===== src/rtl/mac16_accum.sv =====
// Multiply-accumulate stage: registers operand pairs, multiplies them in mul16 and
// accumulates per-frame sums, presenting each frame result on a held valid/ready output.

module mul16 (
    input  logic [15:0] a,
    input  logic [15:0] b,
    output logic [31:0] o
);
    assign o = a * b;
endmodule

module mac16_accum #(
    parameter int ACC_W = 40,
    parameter int CNT_W = 8
) (
    input  logic             clk,
    input  logic             rst,
    input  logic             clr,
    input  logic             in_valid,
    output logic             in_ready,
    input  logic [15:0]      in_a,
    input  logic [15:0]      in_b,
    input  logic             in_last,
    output logic             out_valid,
    input  logic             out_ready,
    output logic [ACC_W-1:0] out_acc,
    output logic [CNT_W-1:0] out_count,
    output logic             out_ovf
);
    typedef enum logic [1:0] {IDLE, ACCUM, HOLD} state_t;

    state_t             r_state;
    logic               r_s1_valid;
    logic [15:0]        r_s1_a;
    logic [15:0]        r_s1_b;
    logic               r_s1_last;
    logic [ACC_W-1:0]   r_acc;
    logic [CNT_W-1:0]   r_count;
    logic               r_ovf;
    logic               r_out_valid;
    logic [ACC_W-1:0]   r_out_acc;
    logic [CNT_W-1:0]   r_out_count;
    logic               r_out_ovf;

    logic               w_adv;
    logic               w_xfer;
    logic               w_acc_en;
    logic               w_load;
    logic [31:0]        w_prod;
    logic [ACC_W:0]     w_sum;
    logic [CNT_W-1:0]   w_cnt_n;
    logic               w_ovf_n;

    // A held, unaccepted result stalls the whole pipe.
    assign w_adv    = !r_out_valid || out_ready;
    assign in_ready = w_adv && !rst;
    assign w_xfer   = in_valid && in_ready;
    assign w_acc_en = w_adv && r_s1_valid && !clr;
    assign w_load   = w_acc_en && r_s1_last;

    mul16 u_mul16 (
        .a (r_s1_a),
        .b (r_s1_b),
        .o (w_prod)
    );

    assign w_sum   = {1'b0, r_acc} + {{(ACC_W-31){1'b0}}, w_prod};
    assign w_ovf_n = r_ovf || w_sum[ACC_W];
    assign w_cnt_n = (&r_count) ? r_count : r_count + 1'b1;

    always_ff @(posedge clk or posedge rst) begin
        if (rst) begin
            r_state     <= IDLE;
            r_s1_valid  <= 1'b0;
            r_s1_a      <= '0;
            r_s1_b      <= '0;
            r_s1_last   <= 1'b0;
            r_acc       <= '0;
            r_count     <= '0;
            r_ovf       <= 1'b0;
            r_out_valid <= 1'b0;
            r_out_acc   <= '0;
            r_out_count <= '0;
            r_out_ovf   <= 1'b0;
        end else begin
            if (clr)
                r_s1_valid <= 1'b0;
            else if (w_adv)
                r_s1_valid <= in_valid;

            if (w_xfer) begin
                r_s1_a    <= in_a;
                r_s1_b    <= in_b;
                r_s1_last <= in_last;
            end

            if (clr) begin
                r_acc   <= '0;
                r_count <= '0;
                r_ovf   <= 1'b0;
            end else if (w_acc_en) begin
                if (r_s1_last) begin
                    // Next frame starts clean on the same edge the result loads.
                    r_acc   <= '0;
                    r_count <= '0;
                    r_ovf   <= 1'b0;
                end else begin
                    r_acc   <= w_sum[ACC_W-1:0];
                    r_count <= w_cnt_n;
                    r_ovf   <= w_ovf_n;
                end
            end

            if (w_load) begin
                r_out_valid <= 1'b1;
                r_out_acc   <= w_sum[ACC_W-1:0];
                r_out_count <= w_cnt_n;
                r_out_ovf   <= w_ovf_n;
            end else if (out_ready) begin
                r_out_valid <= 1'b0;
            end

            case (r_state)
                IDLE, ACCUM: begin
                    if (w_load)
                        r_state <= HOLD;
                    else if (clr)
                        r_state <= IDLE;
                    else if (w_acc_en)
                        r_state <= ACCUM;
                end
                HOLD: begin
                    if (w_load)
                        r_state <= HOLD;
                    else if (out_ready)
                        r_state <= (w_acc_en || (r_count != '0 && !clr)) ? ACCUM : IDLE;
                end
                default: r_state <= IDLE;
            endcase
        end
    end

    assign out_valid = r_out_valid;
    assign out_acc   = r_out_acc;
    assign out_count = r_out_count;
    assign out_ovf   = r_out_ovf;

endmodule


===== config.mk =====
export PLATFORM = asap7
export DESIGN_NAME = mac16_accum
export DESIGN_NICKNAME = d
export VERILOG_FILES = /design/src/rtl/mac16_accum.sv
export SDC_FILE = /design/constraint.sdc
export NUM_CORES = 1
export LEC_CHECK = 0
export BUFFER_PORTS_ARGS = -buffer_cell BUFx2_ASAP7_75t_R
export CORE_MARGIN = 2.5
export CORE_UTILIZATION = 30
export CORNER = TC
export DETAILED_ROUTE_END_ITERATION = 12
export GPL_TIMING_DRIVEN = 0
export SYNTH_ARGS = -nofsm -noshare
export SYNTH_HDL_FRONTEND = slang
export SYNTH_SLANG_ARGS = --single-unit

===== constraint.sdc =====
# times in ps, capacitances in fF
create_clock -name clk -period 1780 [get_ports clk]
set_input_delay 356 -clock clk [delete_from_list [all_inputs] [get_ports clk]]
set_output_delay 356 -clock clk [all_outputs]
set_load 1 [all_outputs]

==> qor.txt, run 1 <==
IO Port Bufs - 87
hold endpoint - r_acc[19]$_DFFE_PP0P_
Slowest Stage Delay on Critical Path - 103 ps
critical path class - flip-flop to flip-flop
CP bufs+invs - 5
max-slew violation count - 0
critical-path cell list - BUFx6f -> BUFx2 -> NOR2x1 -> FAx1 -> INVx1 -> FAx1 -> INVx1 -> FAx1 -> INVx1 -> FAx1 -> FAx1 -> FAx1 -> NOR2x1 -> MAJx2 -> AO32x1 -> AO32x1 -> AND2x2 -> OA211x2 -> AO21x1 -> AO21x1 -> AO21x2 -> OR2x2 -> OAI22x1
Initial Utilization - 30.3%
max cap viols - 0
dpl hpwl - 4750 µm
vias per inst - 6.79
Area Overhead vs Synth - 12.1%
All-Layer GR Usage - 6.50%
busiest grt layer - M2
CP Max Fanout - 10
Core ar. - 763 µm²
sequential area share after synthesis - 21.8%
DRC marker count from the first detailed-route iteration - 377
RSZ-0062 raised after global routing - false
TritonCTS clock tree - built
WP data arrival - 1106 ps
via count - 16200
setup tns final - 0 ps
Congestion Overflow GR - 0
measured slew at the worst slew-check pin - 183 ps
Sink Count - 133
Hold Crit Start - r_acc[19]$_DFFE_PP0P_
Routed WL per cell - 2.37 µm
H-tree levels - 4
Hold Fails Final Rpt - 0
final wirelength - 5670 µm
GP Congestion - 0.576
global routing M3 resource utilization - 13.0%
Layout Nets - 2379
Avg Synthesized Cell Area - 0.123 µm²
# setup viols final - 0
Antenna Cells - 0
Hold Buf Count CTS - 0
number of buffers created by CTS - 17
Bufs on Longest Clock Path - 2
fmax - 0.952 GHz
synthesized flop and latch total - 133
synth unique cells - 44
Reg clk slew, reported paths - 14 ps
Worst Reg-to-Reg Cells - 23
Mapped Area - 231 µm²
outcome - finished, final reports clean
r2r setup slk - 730 ps
Reg-to-Reg End - r_acc[35]$_DFFE_PP0P_
skew final - 18.4 ps
I/O pin total - 89
final period utilization - 59.0%
Min Clock Period, post-route - 1050 ps
PostCTS Resize Cnt - 0
die area - 1070 µm²
Die Wd - 32.7 µm
CP delay by family, top - adder cells
post-CTS setup buffers - 0
most common cell after layout, fill and taps aside - INVx1
most frequent cells in the layout - INVx1 (384), NOR2x1 (260), FAx1 (218)
drt pass-1 iters - 6
vias in the first global route - 15300
Crit path top cell by count - FAx1
Worst slew margin - 42.9%
Worst setup EP type - flip-flop
Hold Path Depth - 1
DR DRC count - 0
Synth warnings - 1
grt M2 use - 15.3%
CTS root buf - BUFx8
largest net degree at the start of global routing - 48
share of layout cells above drive strength 1 - 30.3%
M4 usage - 1.96%
reg-to-reg critical path startpoint - r_s1_b[14]$_DFFE_PP0P_
synthesized instance count - 1883
Row Count - 102
Worst Setup Start Kind - flip-flop
Crit path required time - 1836 ps
HP Class - flip-flop to flip-flop
Antenna Violating Nets Remaining - 0
worst skew pair latency - 93 ps
first-pass GRT wire length - 8760 µm
Die H - 32.7 µm
CP max-delay cell - FAx1
## worst register-to-register path, stage delays in order (launching register included)
cell         delay, ps
DFFASRHQNx1         86
BUFx6f              40
BUFx2               49
NOR2x1              31
FAx1                46
INVx1               19
FAx1                45
INVx1               21
FAx1                42
INVx1               21
FAx1                91
FAx1               104
FAx1                99
NOR2x1              41
MAJx2               39
AO32x1              31
AO32x1              29
AND2x2              21
OA211x2             38
AO21x1              27
AO21x1              24
AO21x2              34
OR2x2               32
OAI22x1             16
## kinds of logic (layout without fill, tap and decap cells)
family                   after synthesis  count (layout)  share of synthesized area, %
other                                  1             133                        0.0189
AND/OR/NAND/NOR                      586             586                          22.7
buffers and inverters                496             616                          11.0
XOR/XNOR                             131             131                          9.13
flip-flops                           133             133                          21.8
AO/OA/AOI/OAI                        281             281                          13.9
adder cells (fa/ha/maj)              255             255                          21.4
## registers in the layout, summed over array words and instances, names as in the netlist
register / cells
r_ovf: 1
r_s1_b: 16
r_count: 8
out_ovf: 1
r_s1_last: 1
out_acc: 40
r_s1_a: 16
r_s1_valid: 1
r_acc: 40
out_count: 8
out_valid: 1
## cell usage after synthesis, drive strengths merged
cell,number,area share (%)
XNOR2,68,4.8
INV,385,7.3
XOR2,63,4.4
AO21,64,2.4
AND3,16,0.61
BUF,111,3.7
OR3,48,1.8
MAJ,37,2.1
AND2,56,2.1
OA31,2,0.19
AO32,7,0.35
OA21,96,4.2
AOI22,1,0.063
AO221,3,0.19
AND5,2,0.10
OAI22,23,1.5
AO211,4,0.40
DFFASRHQN,133,22
TIEHI,1,0.019
FA,218,19
AOI21,18,0.91
OR2,70,2.7
AOI211,2,0.15
NAND3,5,0.35
OA22,2,0.13
OR4,27,1.2
AND4,11,0.49
OR5,2,0.10
OAI21,21,1.1
NOR3,2,0.14
NOR2,261,9.9
OA211,10,0.50
AO22,23,1.3
AO31,4,0.40
AOI221,1,0.088
NAND2,86,3.3
## worst max-delay path by stage
stage / to / start / depth (start not counted) / slack [ps]
2_1_floorplan: in_ready / rst / 3 / 566
3_3_place_gp: in_ready / rst / 5 / 362
3_5_place_dp: r_acc[35]$_DFFE_PP0P_ / r_s1_b[14]$_DFFE_PP0P_ / 23 / 737
4_1_cts: r_acc[35]$_DFFE_PP0P_ / r_s1_b[14]$_DFFE_PP0P_ / 23 / 720
5_1_grt: r_acc[35]$_DFFE_PP0P_ / r_s1_b[14]$_DFFE_PP0P_ / 23 / 683
6_report: r_acc[35]$_DFFE_PP0P_ / r_s1_b[14]$_DFFE_PP0P_ / 23 / 730
## cell type report
| type | count | area (µm²) |
|---|---|---|
| Fill cell | 3662 | 504 |
| Multi-Input combinational cell | 1253 | 155 |
| Sequential cell | 133 | 50.4 |
| Inverter | 385 | 16.9 |
| Buffer | 111 | 8.57 |
| Tap cell | 256 | 7.46 |
| Timing Repair Buffer | 89 | 7.22 |
| Clock buffer | 20 | 5.92 |
| Tie cell | 133 | 5.82 |
| Clock inverter | 11 | 1.52 |
## per-layer routing
metal / vias up / wire, µm / part of all wire (%)
M1: 5638 / - / -
M5: 2 / 144 / 2.5
M7: - / 0 / 0
M3: 1017 / 2760 / 49
M6: 2 / 0 / 0
M2: 9485 / 2150 / 38
M4: 101 / 607 / 11
## through the flow
| step | util, % | instances | hold slack (ps) | setup WS [ps] | instance area [µm²] |
|---|---|---|---|---|---|
| global route | 33.9 | 2391 | 59.3 | 683 | 259 |
| global placement | 32.8 | 2358 | 57.9 | 362 | 251 |
| floorplan | - | 2015 | 55.1 | 566 | 237 |
| CTS | 33.9 | 2391 | 57.8 | 720 | 259 |
| finish | 33.9 | 2391 | 58.1 | 730 | 259 |
| detailed placement | 33.0 | 2360 | 57.9 | 737 | 251 |
Power of run 1 is not shown: default switching activity piles up to over one toggle a cycle in this logic, so the estimate is an artifact.
==> run 2, diff against run 1 <==
==> constraint.sdc (replaced) <==
# times in ps, capacitances in fF
create_clock -name clk -period 913 [get_ports clk]
set_input_delay 182.6 -clock clk [delete_from_list [all_inputs] [get_ports clk]]
set_output_delay 182.6 -clock clk [all_outputs]
set_load 1 [all_outputs]
==> qor.txt, run 2 (same netlist as run 1, synthesis figures left out) <==
setup slack after layout - -9.78 ps
fmax - 1.08 GHz
Worst Reg-to-Reg Cells - 24
Bufs on Longest Clock Path - 2
CP Max Fanout - 6
final period utilization - 101%
share of layout cells above drive strength 1 - 33.8%
Layout Nets - 2471
final hold slack - 57.5 ps
M2 WL - 2150 µm
vias in the first global route - 15600
r2r setup slk - -10 ps
via count - 16700
dpl hpwl - 4730 µm
final wirelength - 5810 µm
Crit path top cell by count - FAx1
DR DRC count - 0
Routed WL per cell - 2.34 µm
failing checks - setup timing
Die H - 32.7 µm
H-tree levels - 4
Area Overhead vs Synth - 18.1%
measured slew at the worst slew-check pin - 125 ps
All-Layer GR Usage - 6.62%
DRC marker count from the first detailed-route iteration - 462
Core ar. - 763 µm²
largest net degree at the start of global routing - 55
Hold Crit Start - r_acc[19]$_DFFE_PP0P_
Slowest Stage Delay on Critical Path - 84 ps
skew final - 13.7 ps
hold endpoint - r_acc[19]$_DFFE_PP0P_
# setup viols final - 11
I/O pin total - 89
max cap viols - 0
WP data arrival - 986 ps
CP max-delay cell - FAx1
CTS root buf - BUFx8
Min Clock Period, post-route - 923 ps
reg-to-reg critical path startpoint - r_s1_b[4]$_DFFE_PP0P_
IO Port Bufs - 87
Antenna Cells - 0
most frequent cells in the layout - INVx1 (384), NOR2x1 (248), FAx1 (218)
Hold Fails Final Rpt - 0
Crit path required time - 976 ps
placed cell area - 252 µm²
Reg clk slew, reported paths - 15 ps
Worst Setup Start Kind - flip-flop
outcome - complete, but fails checks
TritonCTS clock tree - built
Congestion Overflow GR - 0
post-place setup slack - -115 ps
Row Count - 102
Reg-to-Reg End - r_acc[39]$_DFFE_PP0P_
die area - 1070 µm²
crit path launch - r_s1_b[4]$_DFFE_PP0P_
Hold Buf Count CTS - 0
number of buffers created by CTS - 17
critical-path cell list - BUFx6f -> BUFx12f -> NOR2x2 -> FAx1 -> INVx1 -> FAx1 -> FAx1 -> FAx1 -> INVx1 -> FAx1 -> INVx1 -> FAx1 -> BUFx3 -> OR2x2 -> MAJx2 -> OA21x2 -> OA21x2 -> OR3x1 -> OA211x2 -> AO21x1 -> AO22x2 -> AO211x2 -> OR3x1 -> OAI21x1
Worst slew margin - 61.1%
Sink Count - 133
vias per inst - 6.74
max-slew violation count - 0
Routed M4 length - 633 µm
first-pass GRT wire length - 8890 µm
Die Wd - 32.7 µm
worst skew pair latency - 88 ps
Worst setup EP type - flip-flop
design area - 273 µm²
drt pass-1 iters - 4
M3 WL post-DR - 2800 µm
most common cell after layout, fill and taps aside - INVx1
Initial Utilization - 30.3%
GP Congestion - 0.603
HP Class - flip-flop to flip-flop
RSZ-0062 raised after global routing - true
critical path class - flip-flop to flip-flop
Hold Path Depth - 1
Antenna Violating Nets Remaining - 0
run 2: cell count changes in the layout (fill, tap and decap cells not counted), moves of 8 or more:
cell and delta:
BUFx3 +101, NOR2x2 +12, BUFx2 -59, BUFx6f +37
NOR2x1 -12, BUFx4f +8
run 2: what timing repair did:
item / CTS / global route
gates resized for setup: 148 / 14
setup buffers: 62 / 34
endpoints found under the setup margin: 57 / 36
pin swaps: 49 / 47
run 2: worst max-delay path, delay by kind of cell (launching register included):
| family | cells | cell delay [ps] |
|---|---|---|
| adder cells (fa/ha/maj) | 7 | 393 |
| AO/OA/AOI/OAI | 7 | 195 |
| flip-flops | 1 | 74 |
| AND/OR/NAND/NOR | 4 | 96 |
| buffers and inverters | 6 | 137 |
run 2: worst max path at each step:
| stage | end | slack (ps) | cells after the start |
|---|---|---|---|
| after floorplan | r_acc[39]$_DFFE_PP0P_ | -9 | 26 |
| after CTS | r_acc[39]$_DFFE_PP0P_ | -5 | 24 |
| final | r_acc[39]$_DFFE_PP0P_ | -10 | 24 |
| after global placement | in_ready | -158 | 5 |
| after global routing | r_acc[39]$_DFFE_PP0P_ | -47 | 24 |
| after detailed placement | r_acc[39]$_DFFE_PP0P_ | -115 | 22 |
run 2: metrics by stage:
step	TNS [ps]	utilization (%)	std cells
after global placement	-6513	32.8	2358
final	-53.5	35.7	2484
after detailed placement	-4031	33.0	2360
after CTS	-15.7	35.3	2451
after floorplan	-8.92	-	2015
after global routing	-1016	35.7	2484
run 2: layer usage:
metal | vias up | global-route usage [%] | share of wire [%]
M7 | - | 0 | 0
M5 | 6 | 1.88 | 3.8
M6 | 0 | 0 | 0.069
M2 | 9712 | 15.1 | 37
M3 | 1048 | 12.9 | 48
M4 | 144 | 2.52 | 11
M1 | 5824 | - | -
run 2: layout make-up:
type | count | area [µm²]
tap | 256 | 7.46
multi-input combinational | 1253 | 156
clock inverter | 14 | 2.83
fill | 3693 | 490
tie | 133 | 5.82
inverter | 385 | 16.9
sequential | 133 | 50.4
buffer | 107 | 12.2
timing repair buffer | 185 | 15.8
clock buffer | 18 | 5.51
Power of run 2 is left out for the same reason.
